[src/rtl/ppu_loopy_pkg.sv]
// Shared constants for the PPU loopy scroll/address registers: CPU register
// indices and the bit positions of the v/t address fields.
package ppu_loopy_pkg;

  localparam logic [2:0] REG_PPUCTRL   = 3'd0;
  localparam logic [2:0] REG_PPUSTATUS = 3'd2;
  localparam logic [2:0] REG_PPUSCROLL = 3'd5;
  localparam logic [2:0] REG_PPUADDR   = 3'd6;
  localparam logic [2:0] REG_PPUDATA   = 3'd7;

  localparam int unsigned CX_LSB = 0;
  localparam int unsigned CX_MSB = 4;
  localparam int unsigned CY_LSB = 5;
  localparam int unsigned CY_MSB = 9;
  localparam int unsigned NT_LSB = 10;
  localparam int unsigned NT_MSB = 11;
  localparam int unsigned FY_LSB = 12;
  localparam int unsigned FY_MSB = 14;

endpackage

[src/rtl/ppu_loopy_registers_increment_y.sv]
// Combinational Y increment of a loopy address: fine Y, then coarse Y with
// the row-29 nametable wrap and the row-31 attribute-area wrap.
module ppu_loopy_increment_y
  import ppu_loopy_pkg::*;
(
  input  logic [14:0] v_cur,
  output logic [14:0] v_next
);

  always_comb begin
    v_next = v_cur;
    if (v_cur[FY_MSB:FY_LSB] != 3'd7) begin
      v_next[FY_MSB:FY_LSB] = v_cur[FY_MSB:FY_LSB] + 3'd1;
    end else begin
      v_next[FY_MSB:FY_LSB] = '0;
      case (v_cur[CY_MSB:CY_LSB])
        5'd29: begin
          v_next[CY_MSB:CY_LSB] = '0;
          v_next[NT_MSB]        = ~v_cur[NT_MSB];
        end
        5'd31:   v_next[CY_MSB:CY_LSB] = '0;
        default: v_next[CY_MSB:CY_LSB] = v_cur[CY_MSB:CY_LSB] + 5'd1;
      endcase
    end
  end

endmodule

[src/rtl/ppu_loopy_registers.sv]
// PPU internal scroll/address state (v, t, fine X, write toggle) updated by
// CPU register accesses and renderer increment/copy strobes.
module ppu_loopy_registers
  import ppu_loopy_pkg::*;
#(
  parameter bit GLITCH_2007_INC = 1'b1
) (
  input  logic        i_clk,
  input  logic        i_reset_n,
  input  logic [2:0]  i_rs,
  input  logic [7:0]  i_data,
  input  logic        i_reg_write,
  input  logic        i_reg_read,
  input  logic        i_rendering_enabled,
  input  logic        i_inc_x,
  input  logic        i_inc_y,
  input  logic        i_copy_x,
  input  logic        i_copy_y,
  output logic [14:0] o_v,
  output logic [14:0] o_t,
  output logic [2:0]  o_fine_x,
  output logic        o_w,
  output logic        o_inc32
);

  logic [14:0] v_q, t_q, v_d, t_d;
  logic [2:0]  fx_q, fx_d;
  logic        w_q, w_d, inc32_q, inc32_d;
  logic        data_acc, addr_load;
  logic [14:0] v_x, v_y, v_rend;

  assign data_acc = (i_reg_write || i_reg_read) && (i_rs == REG_PPUDATA);

  // X stage feeds the single Y incrementer, so a rendering-time PPUDATA
  // access yields incy(incx(v)) without a second incrementer.
  always_comb begin
    v_x = v_q;
    if (i_rendering_enabled) begin
      if (data_acc || (i_inc_x && !i_copy_x)) begin
        if (v_q[CX_MSB:CX_LSB] == 5'd31) begin
          v_x[CX_MSB:CX_LSB] = '0;
          v_x[NT_LSB]        = ~v_q[NT_LSB];
        end else begin
          v_x[CX_MSB:CX_LSB] = v_q[CX_MSB:CX_LSB] + 5'd1;
        end
      end else if (i_copy_x) begin
        v_x[NT_LSB]        = t_q[NT_LSB];
        v_x[CX_MSB:CX_LSB] = t_q[CX_MSB:CX_LSB];
      end
    end
  end

  ppu_loopy_increment_y u_inc_y (
    .v_cur  (v_x),
    .v_next (v_y)
  );

  always_comb begin
    v_rend = v_x;
    if (i_rendering_enabled) begin
      if (i_copy_y) begin
        v_rend[FY_MSB:NT_MSB] = t_q[FY_MSB:NT_MSB];
        v_rend[CY_MSB:CY_LSB] = t_q[CY_MSB:CY_LSB];
      end else if (i_inc_y) begin
        v_rend = v_y;
      end
    end
  end

  always_comb begin
    t_d       = t_q;
    fx_d      = fx_q;
    w_d       = w_q;
    inc32_d   = inc32_q;
    addr_load = 1'b0;
    if (i_reg_write) begin
      case (i_rs)
        REG_PPUCTRL: begin
          t_d[NT_MSB:NT_LSB] = i_data[1:0];
          inc32_d            = i_data[2];
        end
        REG_PPUSCROLL: begin
          if (!w_q) begin
            t_d[CX_MSB:CX_LSB] = i_data[7:3];
            fx_d               = i_data[2:0];
            w_d                = 1'b1;
          end else begin
            t_d[FY_MSB:FY_LSB] = i_data[2:0];
            t_d[CY_MSB:CY_LSB] = i_data[7:3];
            w_d                = 1'b0;
          end
        end
        REG_PPUADDR: begin
          if (!w_q) begin
            t_d[13:8] = i_data[5:0];
            t_d[14]   = 1'b0;
            w_d       = 1'b1;
          end else begin
            t_d[7:0]  = i_data;
            w_d       = 1'b0;
            addr_load = 1'b1;
          end
        end
        default: ;
      endcase
    end
    if (i_reg_read && (i_rs == REG_PPUSTATUS)) w_d = 1'b0;

    if (addr_load) begin
      v_d = t_d;
    end else if (data_acc) begin
      if (i_rendering_enabled && GLITCH_2007_INC) v_d = v_y;
      else v_d = v_q + (inc32_q ? 15'd32 : 15'd1);
    end else begin
      v_d = v_rend;
    end
  end

  always_ff @(posedge i_clk or negedge i_reset_n) begin
    if (!i_reset_n) begin
      v_q     <= '0;
      t_q     <= '0;
      fx_q    <= '0;
      w_q     <= 1'b0;
      inc32_q <= 1'b0;
    end else begin
      v_q     <= v_d;
      t_q     <= t_d;
      fx_q    <= fx_d;
      w_q     <= w_d;
      inc32_q <= inc32_d;
    end
  end

  assign o_v      = v_q;
  assign o_t      = t_q;
  assign o_fine_x = fx_q;
  assign o_w      = w_q;
  assign o_inc32  = inc32_q;

endmodule

[config.mk]
export PLATFORM = asap7
export DESIGN_NAME = ppu_loopy_registers
export DESIGN_NICKNAME = d
export VERILOG_FILES = /design/src/rtl/ppu_loopy_pkg.sv /design/src/rtl/ppu_loopy_registers_increment_y.sv /design/src/rtl/ppu_loopy_registers.sv
export SDC_FILE = /design/constraint.sdc
export NUM_CORES = 1
export LEC_CHECK = 0
export BUFFER_PORTS_ARGS = -buffer_cell BUFx3_ASAP7_75t_R
export CAP_MARGIN = 40
export CORE_ASPECT_RATIO = 0.7
export CORE_MARGIN = 1
export CORE_UTILIZATION = 30
export CORNER = WC
export CTS_BUF_LIST = BUFx8_ASAP7_75t_R
export CTS_CLUSTER_SIZE = 12
export DETAILED_ROUTE_END_ITERATION = 12
export PLACE_DENSITY = 0.58
export SETUP_SLACK_MARGIN = 15.0
export SLEW_MARGIN = 10
export SYNTH_ARGS = -nofsm -noshare
export SYNTH_HDL_FRONTEND = slang
export SYNTH_SLANG_ARGS = --single-unit
[constraint.sdc]
# times in ps, capacitances in fF
create_clock -name i_clk -period 440 [get_ports i_clk]
set_input_delay 44 -clock i_clk [delete_from_list [all_inputs] [get_ports i_clk]]
set_output_delay 44 -clock i_clk [all_outputs]
set_load 2 [all_outputs]
Yosys cells after proc, flatten, opt, wreduce, memory -nomap -nowiden
Cells that the tools add are included.

Input bits: 20. Bits in read-only memories: 0. Output and inout port bits: 35. Bits in latches: 0. Word-level logic and storage cells: 77. RAM bits: 0. Memories kept: 0. Register bits after elaboration: 35.

Div/mod/pow operators: 0. Shift-type cells: 0. Muxes and demuxes: 39. Reductions and logical operators: 17. Eq/ne operators: 8. $lt $le $gt $ge: 0. Bitwise operators: 3. $add $sub $neg: 4. Multipliers: 0.

Operators by type and width (number): 2-to-1 mux 15 bit (6); 2-to-1 mux 5 bit (10); case mux 10 bit (2 select lines) (1); adder 15 x 6 -> 15 bit (1); == test 5 bit (second input constant) (3); 2-to-1 mux 1 bit (14); adder 5 x 1 -> 5 bit (second input constant) (2); == test 3 bit (second input constant) (3); 2-to-1 mux 8 bit (1); 2-to-1 mux 7 bit (1); 2-to-1 mux 3 bit (2); 2-to-1 mux 6 bit (1); case mux 3 bit (2 select lines) (1); AND reduction 2 bit (3); 2-to-1 mux 4 bit (1); case mux 2 bit (2 select lines) (1); nonzero test 2 bit (2); nonzero test 4 bit (1); OR reduction 2 bit (2); adder 3 x 1 -> 3 bit (second input constant) (1); == test 3 x 2 -> 1 bit (second input constant) (1); logical AND 1 bit (3); zero test 3 bit (1); != test 3 bit (second input constant) (1); 5 further kinds (8).

Logic depth before layout (Yosys ltp)
Gate-level depths: netlist of the first run.

Word-level depth: 10. Depth in mapped cells: 9.

Cells and area by module
From an unflattened synthesis of the first run, not the netlist that was laid out.

Cell total of the unflattened synthesis: 356. Area total of the unflattened synthesis: 44.396 µm².

Modules (own cells, without submodules): ppu_loopy_registers (times used 1, sequential area each 13.268 µm², cells an instance 322, area each 41.116 µm²); ppu_loopy_increment_y (times used 1, sequential area each 0.000 µm², cells an instance 34, area each 3.280 µm²).

Worst setup path after synthesis of the first run
OpenSTA, ideal clock, no wires.

Path type: register to register. Start: reg v_q[1], in the netlist o_v[1]. End: reg v_q[5], in the netlist o_v[5]. Arrival time: 492.6 ps. Cell stages (with the launch flop): 10. Data required time: 428.8 ps. Path buffers: 3. Slack: -63.8 ps. Setup time: 11.2 ps. Path through: DFFASRHQNx1 -> BUFx6f -> OR5x1 -> BUFx6f -> NOR2x1 -> FAx1 -> OAI22x1 -> OR4x1 -> OA211x2 -> BUFx2.

Word-level cells in the longest chain between the ends: 4.

Ends and longest elaborated chain: from (decl) (RTL line ppu_loopy_registers.sv:26) `logic [14:0] v_q, t_q, v_d, t_d;`; from (signal assigned) (RTL line ppu_loopy_registers.sv:127) `v_q <= v_d;`; adder 15 x 6 -> 15 bit (RTL line ppu_loopy_registers.sv:113) `else v_d = v_q + (inc32_q ? 15'd32 : 15'd1);`; 2-to-1 mux 15 bit (RTL line ppu_loopy_registers.sv:112) `if (i_rendering_enabled && GLITCH_2007_INC) v_d = v_y;`; 2-to-1 mux 15 bit (RTL line ppu_loopy_registers.sv:111) `end else if (data_acc) begin`; 2-to-1 mux 15 bit (RTL line ppu_loopy_registers.sv:109) `if (addr_load) begin`.

No other way between the ends. A chain may end at the register's enable or synchronous reset.

Worst setup path in the final report of the first run
Start: reg v_q[2], in the netlist o_v[2]. End: reg v_q[12], in the netlist o_v[12].

Same word-level chain as after synthesis.

==> results of run 1 <==
## flip-flops by register name, summed over array words and instances, names as in the netlist
name and cells:
o_v 15, o_w 1, o_fine_x 3, o_t 15, o_inc32 1
## layer usage
layer / up-vias / GRT usage [%]
M1: 1451 / -
M2: 2358 / 21.1
M3: 347 / 13.4
M4: 46 / 3.32
M5: 0 / 1.09
M6: 0 / 0
M7: - / 0
## per-stage QoR
step / power [mW] / std cells / hold slack [ps] / utilization [%] / cell area, µm²
after floorplan: 0.318 / 384 / 15.8 / - / 47.0
after global placement: 0.389 / 520 / 77.8 / 36.7 / 53.6
after detailed placement: 0.391 / 520 / 78.1 / 36.7 / 53.6
after CTS: 0.455 / 530 / 0.566 / 37.6 / 55.0
after global routing: 0.471 / 531 / 14.6 / 37.7 / 55.1
final: 0.454 / 531 / 13.7 / 37.7 / 55.1
## what timing repair did
action / 4_1_cts / 5_1_grt
hold endpoints to repair: 0 / 2
setup buffers: 2 / 0
resized for setup: 4 / 0
setup endpoints to repair: 9 / 10
pin swaps: 5 / 4
hold buffers: 0 / 1
## placed cells by master, fill, tap and decap left out, types with 14 or more instances in the layout
cell / n
AO21x1: 19
BUFx2: 33
BUFx3: 58
DFFASRHQNx1: 35
INVx1: 42
NAND2x1: 20
OA211x2: 14
OA21x2: 17
OR3x1: 15
TIEHIx1: 35
## power groups by stage
| stage | Combinational, mW | Clock, mW | Sequential, mW |
|---|---|---|---|
| floorplan | 0.190 | 0 | 0.128 |
| global placement | 0.258 | 0 | 0.131 |
| detailed placement | 0.260 | 0 | 0.131 |
| CTS | 0.261 | 0.0633 | 0.130 |
| global route | 0.273 | 0.0657 | 0.132 |
| finish | 0.260 | 0.0637 | 0.130 |
## synthesized netlist by cell type, types with 5 or more instances
cell / n / area, µm²
AND2x2: 10 / 0.875
AND3x1: 11 / 0.962
AND4x1: 8 / 0.816
AO21x1: 19 / 1.66
AO221x1: 11 / 1.60
AO32x1: 13 / 1.52
AOI21x1: 9 / 1.05
BUFx2: 16 / 1.17
BUFx6f: 5 / 0.729
BUFx8: 5 / 0.875
DFFASRHQNx1: 35 / 13.3
INVx1: 43 / 1.88
NAND2x1: 20 / 1.75
NOR2x1: 14 / 1.22
OA211x2: 14 / 1.63
OA21x2: 17 / 1.74
OAI21x1: 7 / 0.816
OAI22x1: 6 / 0.875
OR2x2: 11 / 0.962
OR3x1: 15 / 1.31
OR4x1: 10 / 1.02
XNOR2x2: 7 / 1.12
## worst max-delay path, stage by stage (launching register included)
cell and delay [ps]:
DFFASRHQNx1 92, OR5x1 98, BUFx3 46, AO21x1 38
OR5x1 70, OA211x2 59, OA222x2 46
## worst min path at each step
stage / start / slack, ps / endpoint
2_1_floorplan: i_reset_n / 16 / o_fine_x[0]
3_3_place_gp: i_reset_n / 78 / o_t[11]
3_5_place_dp: i_reset_n / 78 / o_v[3]
4_1_cts: i_reset_n / 0.6 / o_v[3]
5_1_grt: i_data[5] / 15 / o_t[5]
6_report: i_data[5] / 14 / o_t[5]
## final cells by class
type	instances	area, µm²	share of cell area (%)
Multi-Input combinational cell	240	27.0	49.0
Sequential cell	35	13.3	24.1
Timing Repair Buffer	95	8.06	14.6
Tap cell	74	2.16	3.92
Inverter	44	1.95	3.55
Tie cell	35	1.53	2.78
Clock buffer	5	0.875	1.59
Clock inverter	3	0.233	0.424
## cells by family after synthesis
kind of cell / after synthesis
AND/OR/NAND/NOR: 112
buffers and inverters: 74
XOR/XNOR: 11
adder cells (fa/ha/maj): 1
flip-flops: 35
AO/OA/AOI/OAI: 116
other: 1
==> results.tsv, run 1 <==
stage	metric	value	unit
run_status	outcome	finished with violations	
run_status	failing checks	setup timing	
drt	vias per cell	7.91	
die	Die X	16.7	µm
global_routing	total grt overflow	0	
logic_synthesis	Seq/Total Area, Yosys	29.2	%
sta	clock period minus worst slack	459	ps
logic_synthesis	flops & latches, synth	35	
clock_tree	root buf cell	BUFx8	
finish	Fill cells	736	
worst_setup_path	crit path from	o_v[2]	
die	Ports	55	
drt	M4 wire length	204	µm
sta	unrepaired setup endpoints after global routing	true	
worst_setup_path	Critical Path Fanout Max	4	
drt	DRT Wirelength	1360	µm
sta	final setup TNS	-66.1	ps
global_routing	largest net degree at the start of global routing	36	
finish	Net count, final	477	
placed_design	Place WS	-18.2	ps
logic_synthesis	post-synthesis adder-cell area fraction	0.450	%
logic_synthesis	Top FF cell, synth	DFFASRHQNx1	
drt	vias	4202	
sta	Fin. Hold Viols	0	
clock_tree	clk slew on worst S/H paths	25	ps
worst_setup_path	Critical Path AT	521	ps
sta	Slew headroom	43.5	%
pwr	P_leak	556	nW
drt	post-DR wirelength/cell	2.56	µm
drt	top sig layer	M5	
clock_tree	H-tree Lvls	2	
global_routing	total track usage	7.94	%
finish	area grow syn2layout	21.3	%
logic_synthesis	simple-gate portion of the synthesized area	23.4	%
logic_synthesis	Post-Syn Instances	350	
sta	Tcrit/Tclk final	104	%
worst_setup_path	reg2reg end	o_v[12]	
run	maxcap violations	0	
pwr	combinational power share	57.3	%
drt	iteration-0 DRC count of the detailed router	137	
pwr	peak supply drop	2.23	mV
pwr	sw frac	40.6	%
logic_synthesis	compound-gate portion of the synthesized area	31.6	%
worst_setup_path	Worst Setup Start Kind	flip-flop	
sta	Final Max Slew Viols	0	
clock_tree	clk buf depth	2	
placed_design	Post-DP HPWL	1070	µm
logic_synthesis	Synth cell types	46	
drt	DRC viols	0	
global_routing	first-pass GRT wire length	2050	µm
global_routing	vias in the first global route	3641	
sta	Worst-Margin Slew	181	ps
pwr	P_int	0.269	mW
drt	Routed Antenna Nets	0	
pwr	sequential power share	28.7	%
finish	Diodes inserted	0	
logic_synthesis	async set-or-reset flop fraction in the synthesized netlist	100	%
die	Initial Utilization	31.1	%
drt	WL M3	558	µm
worst_setup_path	Worst Setup Path Type	reg2reg	
clock_tree	Num CTS Buffers	5	
placed_design	number of I/O port buffers	54	
finish	share of cells above drive strength 1	40.7	%
pwr	P_sw	0.184	mW
sta	Clock Skew	3.55	ps
clock_tree	Skew-Pair Late Insertion Delay	70	ps
worst_hold_path	HP Class	in2reg	
clock_tree	clock sink total	35	
worst_hold_path	worst hold path cell count	3	
die	Cell Rows	37	
die	Die Y	12.3	µm
pwr	share of total power in the clock network	14.0	%
clock_tree	CTS tree	built	
logic_synthesis	Synth Area per Inst	0.130	µm²
logic_synthesis	Synth Cell Area	45.4	µm²
logic_synthesis	xor and xnor area share after synthesis	3.89	%
drt	WL M2	568	µm
placed_design	GPL Wtd Cong	0.587	
die	total core area	146	µm²
worst_setup_path	crit path capture	o_v[12]	
sta	fmax	2180	MHz
sta	final critical-path setup slack	-18.8	ps
worst_setup_path	reg2reg start	o_v[2]	
drt	drt first pass iters	4	
logic_synthesis	main combinational cell family by area after synthesis	compound AO/OA/AOI/OAI gates	
worst_setup_path	WP data required	502	ps
worst_setup_path	CP Capture Type	flip-flop	
worst_setup_path	R2R cell count	6	
pwr	pwr dens	8240	nW/µm²
logic_synthesis	Yosys Warn Count	1	
worst_setup_path	worst reg-to-reg setup slack	-19	ps
sta	setup violators final	5	
die	Die ar.	205	µm²
(Power assumes the default switching activity.)
==> run 2: changes to the inputs <==
Settings changed: PLACE_DENSITY 0.58 to 0.56.
Clock period 440 ps to 550 ps, I/O delays scaled along.
==> run 2 against run 1 <==
  * The run now ends clean
  * Sequential power shrank 17%
  * Clock power shrank 20%
  * Final area shrank 4.3%
  * Via count shrank 4.5%
  * Combinational power shrank 26%
  * Setup slack gained 69 ps
  * Global-route usage is essentially flat
  * Critical endpoint unchanged
  * Largest power group unchanged
  * Highest routed layer unchanged
==> results.tsv, run 2 (synthesized netlist as in run 1, its figures left out) <==
stage	metric	value	unit	change
run_status	outcome	finished, final reports clean		was finished with violations
drt	iteration-0 DRC count of the detailed router	89		was 137
clock_tree	CTS tree	built		unchanged
die	Ports	55		unchanged
sta	Final Max Slew Viols	0		unchanged
pwr	combinational power share	54.8	%	was 57.3%
global_routing	largest net degree at the start of global routing	36		unchanged
finish	Diodes inserted	0		unchanged
finish	Net count, final	450		was 477
drt	vias	4012		was 4202
pwr	P_sw	0.144	mW	was 0.184 mW
placed_design	number of I/O port buffers	54		unchanged
worst_setup_path	Worst Setup Start Kind	flip-flop		unchanged
drt	WL M2	566	µm	was 568 µm
run	maxcap violations	0		unchanged
pwr	P_int	0.208	mW	was 0.269 mW
worst_setup_path	CP Capture Type	flip-flop		unchanged
drt	WL M3	556	µm	was 558 µm
drt	DRC viols	0		unchanged
drt	M4 wire length	197	µm	was 204 µm
worst_setup_path	WP data required	612	ps	was 502 ps
pwr	share of total power in the clock network	14.4	%	was 14.0%
finish	most common cell after layout, fill and taps aside	BUFx3		unchanged
worst_setup_path	worst reg-to-reg setup slack	51	ps	was -19 ps
clock_tree	Post-CTS Hold Buffers	0		unchanged
pwr	peak supply drop	1.67	mV	was 2.23 mV
worst_setup_path	reg2reg start	o_v[2]		unchanged
clock_tree	Num CTS Buffers	5		unchanged
drt	drt first pass iters	4		unchanged
sta	Fin. Hold Viols	0		unchanged
clock_tree	clock sink total	35		unchanged
die	total core area	146	µm²	unchanged
finish	most frequent cells in the layout	BUFx3 (54), INVx1 (43), DFFASRHQNx1 (35), TIEHIx1 (35), NAND2x1 (20)		was BUFx3 (58), INVx1 (42), DFFASRHQNx1 (35), TIEHIx1 (35), BUFx2 (33)
drt	post-DR wirelength/cell	2.69	µm	was 2.56 µm
drt	Routed Antenna Nets	0		unchanged
placed_design	Post-DP HPWL	1060	µm	was 1070 µm
pwr	pwr dens	6680	nW/µm²	was 8240 nW/µm²
placed_design	GPL Wtd Cong	0.580		was 0.587
pwr	P_leak	507	nW	was 556 nW
sta	fmax	2000	MHz	was 2180 MHz
die	Cell Rows	37		unchanged
finish	share of cells above drive strength 1	36.5	%	was 40.7%
drt	vias per cell	7.96		was 7.91
global_routing	first-pass GRT wire length	2010	µm	was 2050 µm
die	Initial Utilization	31.1	%	unchanged
clock_tree	setup bufs post-CTS	0		was 2
drt	DRT Wirelength	1360	µm	about the same
pwr	sequential power share	30.8	%	was 28.7%
sta	Worst-Margin Slew	196	ps	was 181 ps
worst_setup_path	Critical Path AT	561	ps	was 521 ps
sta	clock period minus worst slack	499	ps	was 459 ps
clock_tree	post_cts resized	0		was 4
worst_setup_path	reg2reg end	o_v[12]		unchanged
worst_hold_path	HP Class	in2async		was in2reg
placed_design	Place WS	58.0	ps	was -18.2 ps
finish	area grow syn2layout	16.1	%	was 21.3%
finish	Post-Route Utilization	36.0	%	was 37.7%
clock_tree	root buf cell	BUFx8		unchanged
die	Die Y	12.3	µm	unchanged
clock_tree	clk buf depth	2		unchanged
sta	final critical-path setup slack	50.7	ps	was -18.8 ps
global_routing	total grt overflow	0		unchanged
global_routing	vias in the first global route	3451		was 3641
global_routing	total track usage	7.96	%	was 7.94%
clock_tree	H-tree Lvls	2		unchanged
clock_tree	Skew-Pair Late Insertion Delay	69	ps	was 70 ps
die	Die X	16.7	µm	unchanged
clock_tree	clk slew on worst S/H paths	24	ps	was 25 ps
sta	Clock Skew	3.54	ps	was 3.55 ps
worst_setup_path	Critical Path Fanout Max	6		was 4
pwr	sw frac	40.8	%	was 40.6%
sta	final setup TNS	0	ps	was -66.1 ps
sta	Tcrit/Tclk final	90.8	%	was 104%
worst_setup_path	Worst Setup Path Type	reg2reg		unchanged
die	Die ar.	205	µm²	unchanged
sta	setup violators final	0		was 5
sta	Slew headroom	38.8	%	was 43.5%
sta	unrepaired setup endpoints after global routing	false		was true
worst_setup_path	R2R cell count	6		unchanged
-- run 2: changes by cell type in the layout (fill, tap and decap cells not counted) --
cell and change:
BUFx2 -19, BUFx3 -4, BUFx6f -4, INVx1 +1, INVx2 -1, INVx3 -1
INVx4 +2, INVx5 -1, NOR2x1 +1, NOR2x2 -1
-- run 2: worst max path at each step --
stage | start | end | slack (ps) | cells after the start
final | o_v[2] | o_v[12] | 51 | 6
after global routing | o_v[2] | o_v[12] | 42 | 6
after CTS | o_v[2] | o_v[12] | 56 | 6
after detailed placement | o_v[2] | o_v[12] | 58 | 6
after global placement | o_v[2] | o_v[12] | 64 | 6
after floorplan | o_v[1] | o_v[5] | 46 | 9
-- run 2: area by class of cell --
type	count	area, µm²
tie	35	1.53
fill	741	93.5
clock inverter	3	0.233
tap	74	2.16
sequential	35	13.3
timing repair buffer	68	5.74
multi-input combinational	240	26.9
inverter	44	1.94
clock buffer	5	0.875
-- run 2: layer usage --
layer	part of all wire (%)	vias up	global-route usage [%]
M1	-	1397	-
M2	42	2210	21.0
M3	41	372	13.2
M4	15	33	3.42
M5	2.7	0	1.50
M6	0	0	0
M7	0	-	0
-- run 2: metrics by stage --
step / hold slack, ps / area [µm²] / power, mW / std cells
final: 8.64 / 52.7 / 0.352 / 504
after floorplan: 26.8 / 46.9 / 0.254 / 384
after global routing: 13.8 / 52.7 / 0.366 / 504
after CTS: 15.6 / 52.7 / 0.353 / 504
after global placement: 83.8 / 51.6 / 0.301 / 496
after detailed placement: 85.0 / 51.6 / 0.302 / 496
-- run 2: worst max-delay path, cell delays in order (launching register included) --
cell and delay, ps:
DFFASRHQNx1 114, OR5x1 95, BUFx2 51, AO21x1 44, OR5x1 80, OA211x2 61, OA222x2 46
-- run 2: power groups by stage --
| stage | Combinational [mW] | Sequential, mW | Clock, mW |
|---|---|---|---|
| 6_report | 0.193 | 0.108 | 0.0508 |
| 5_1_grt | 0.202 | 0.110 | 0.0535 |
| 4_1_cts | 0.194 | 0.108 | 0.0511 |
| 3_5_place_dp | 0.193 | 0.109 | 0 |
| 3_3_place_gp | 0.192 | 0.109 | 0 |
| 2_1_floorplan | 0.152 | 0.102 | 0 |
==> run 3: changes to the inputs <==
Settings changed: CTS_BUF_LIST BUFx8_ASAP7_75t_R to BUFx4_ASAP7_75t_R.
==> run 3 against run 2 <==
  * First-iteration DRC count is 19% higher
  * Flip-flop and latch count stayed put
  * Largest cell class unchanged
  * Via count is 0.12% lower
  * Critical path depth stayed put
  * Clock skew is 1.2 ps higher
  * Critical path type unchanged
  * Highest routed layer unchanged
  * Clock-buffer cell count stayed put
  * Final area is 0.55% lower
==> results.tsv, run 3 (synthesized netlist as in run 1, its figures left out) <==
stage	metric	value	unit	change
finish	Diodes inserted	0		unchanged
drt	post-DR wirelength/cell	2.68	µm	was 2.69 µm
clock_tree	clk slew on worst S/H paths	37	ps	was 24 ps
global_routing	vias in the first global route	3433		was 3451
sta	final setup TNS	0	ps	unchanged
finish	share of cells above drive strength 1	36.7	%	was 36.5%
worst_setup_path	worst reg-to-reg setup slack	49	ps	was 51 ps
die	Cell Rows	37		unchanged
worst_setup_path	Largest delay share family, worst path	simple AND/OR/NAND/NOR gates		unchanged
placed_design	Placed Cells	496		unchanged
worst_setup_path	CP max stage cell	DFFASRHQNx1		unchanged
sta	Clock Skew	4.79	ps	was 3.54 ps
worst_setup_path	Critical Path Fanout Max	6		unchanged
pwr	sw frac	41.9	%	was 40.8%
sta	Slew headroom	38.4	%	was 38.8%
worst_setup_path	Critical Path AT	579	ps	was 561 ps
drt	drt first pass iters	4		unchanged
sta	clock period minus worst slack	501	ps	was 499 ps
pwr	combinational power share	56.9	%	was 54.8%
placed_design	Place WS	58.0	ps	unchanged
finish	Post-Route Utilization	35.8	%	was 36.0%
drt	DRT Wirelength	1350	µm	was 1360 µm
worst_setup_path	R2R cell count	6		unchanged
sta	final critical-path setup slack	48.7	ps	was 50.7 ps
global_routing	M4 usage	3.36	%	was 3.42%
worst_setup_path	Worst Setup Path Type	reg2reg		unchanged
die	Die Y	12.3	µm	unchanged
pwr	P_sw	0.142	mW	was 0.144 mW
finish	most frequent cells in the layout	BUFx3 (54), INVx1 (43), DFFASRHQNx1 (35), TIEHIx1 (35), NAND2x1 (20)		unchanged
clock_tree	Num CTS Buffers	5		unchanged
sta	fmax	1990	MHz	was 2000 MHz
worst_setup_path	CP peak stage delay	119	ps	was 114 ps
clock_tree	CTS tree	built		unchanged
drt	DRC viols	0		unchanged
worst_setup_path	CP Depth	6		unchanged
clock_tree	H-tree Lvls	2		unchanged
clock_tree	Post-CTS Hold Buffers	1		was 0
global_routing	first-pass GRT wire length	2010	µm	about the same
pwr	P_leak	500	nW	was 507 nW
sta	Final Max Slew Viols	0		unchanged
worst_setup_path	CP cell instances	OR5x1 -> BUFx2 -> AO21x1 -> OR5x1 -> OA211x2 -> OA222x2		unchanged
finish	Fill cells	737		was 741
sta	Tcrit/Tclk final	91.1	%	was 90.8%
pwr	sequential power share	31.8	%	was 30.8%
worst_setup_path	crit path capture	o_v[12]		unchanged
die	Initial Utilization	31.1	%	unchanged
drt	Routed Antenna Nets	0		unchanged
pwr	share of total power in the clock network	11.2	%	was 14.4%
sta	unrepaired setup endpoints after global routing	false		unchanged
finish	most common cell after layout, fill and taps aside	BUFx3		unchanged
die	Die ar.	205	µm²	unchanged
clock_tree	clk buf depth	2		unchanged
clock_tree	clock sink total	35		unchanged
die	Ports	55		unchanged
global_routing	total grt overflow	0		unchanged
finish	Net count, final	451		was 450
sta	setup violators final	0		unchanged
clock_tree	setup bufs post-CTS	0		unchanged
clock_tree	Skew-Pair Late Insertion Delay	82	ps	was 69 ps
run_status	outcome	finished, final reports clean		unchanged
die	Die X	16.7	µm	unchanged
pwr	P_int	0.196	mW	was 0.208 mW
drt	iteration-0 DRC count of the detailed router	106		was 89
die	total core area	146	µm²	unchanged
drt	vias	4007		was 4012
worst_setup_path	crit path from	o_v[2]		unchanged
worst_setup_path	reg2reg end	o_v[12]		unchanged
clock_tree	root buf cell	BUFx4		was BUFx8
pwr	overall power	0.338	mW	was 0.352 mW
placed_design	Post-DP HPWL	1060	µm	unchanged
sta	Worst-Margin Slew	197	ps	was 196 ps
worst_setup_path	Worst Setup Start Kind	flip-flop		unchanged
global_routing	GR Util M3	13.1	%	was 13.2%
run	maxcap violations	0		unchanged
global_routing	total track usage	7.91	%	was 7.96%
worst_setup_path	WP data required	628	ps	was 612 ps
worst_hold_path	HP Class	in2reg		was in2async
global_routing	gr busiest metal	M2		unchanged
drt	vias per cell	7.93		was 7.96
worst_setup_path	CP Capture Type	flip-flop		unchanged
placed_design	number of I/O port buffers	54		unchanged
finish	Finished Layout Cells	505		was 504
pwr	peak supply drop	1.45	mV	was 1.67 mV
global_routing	M2 usage	21.1	%	was 21.0%
clock_tree	post_cts resized	0		unchanged
global_routing	largest net degree at the start of global routing	36		unchanged
pwr	pwr dens	6460	nW/µm²	was 6680 nW/µm²
worst_setup_path	reg2reg start	o_v[2]		unchanged
worst_setup_path	CP Buf/Inv Count	1		unchanged
sta	Fin. Hold Viols	0		unchanged
worst_setup_path	CP most frequent cell	OR5x1		unchanged
placed_design	GPL Wtd Cong	0.580		unchanged
finish	area grow syn2layout	15.4	%	was 16.1%
==> run 3: worst register-to-register path, stage by stage (launching register included) <==
cell and delay, ps:
DFFASRHQNx1 119, OR5x1 96, BUFx2 52, AO21x1 44
OR5x1 80, OA211x2 61, OA222x2 46
==> run 3: worst min-delay path by stage <==
| stage | from | endpoint | slack [ps] | cells after the start |
|---|---|---|---|---|
| floorplan | i_reset_n | o_fine_x[0] | 27 | 0 |
| global placement | o_t[6] | o_t[6] | 84 | 1 |
| detailed placement | o_t[6] | o_t[6] | 85 | 1 |
| CTS | i_data[3] | o_t[11] | 5 | 2 |
| global route | i_data[3] | o_t[11] | 3 | 2 |
| finish | i_data[3] | o_t[11] | 7 | 2 |
==> run 3: metrics by stage <==
step	hold slack [ps]	cell area (µm²)
global placement	83.8	51.6
CTS	5.25	52.4
global route	3.20	52.4
floorplan	26.8	46.9
detailed placement	85.0	51.6
finish	6.81	52.4
==> run 3: metal layers <==
metal	wire [µm]	up-vias	part of all wire, %
M1	-	1399	-
M2	585	2234	43
M6	0	0	0
M5	34	0	2.5
M4	182	33	13
M7	0	-	0
M3	550	341	41
==> run 3: layout make-up <==
| class | instances | area, µm² | share of cell area (%) |
|---|---|---|---|
| tap | 74 | 2.16 | 4.12 |
| inverter | 44 | 1.94 | 3.70 |
| tie | 35 | 1.53 | 2.92 |
| sequential | 35 | 13.3 | 25.3 |
| clock buffer | 5 | 0.510 | 0.974 |
| multi-input combinational | 240 | 26.9 | 51.4 |
| timing repair buffer | 69 | 5.82 | 11.1 |
| clock inverter | 3 | 0.233 | 0.445 |
==> run 3: power groups by stage <==
stage / Clock (mW) / Sequential [mW] / Combinational, mW
4_1_cts: 0.0390 / 0.107 / 0.194
3_3_place_gp: 0 / 0.109 / 0.192
2_1_floorplan: 0 / 0.102 / 0.152
5_1_grt: 0.0411 / 0.110 / 0.203
6_report: 0.0381 / 0.108 / 0.193
3_5_place_dp: 0 / 0.109 / 0.193
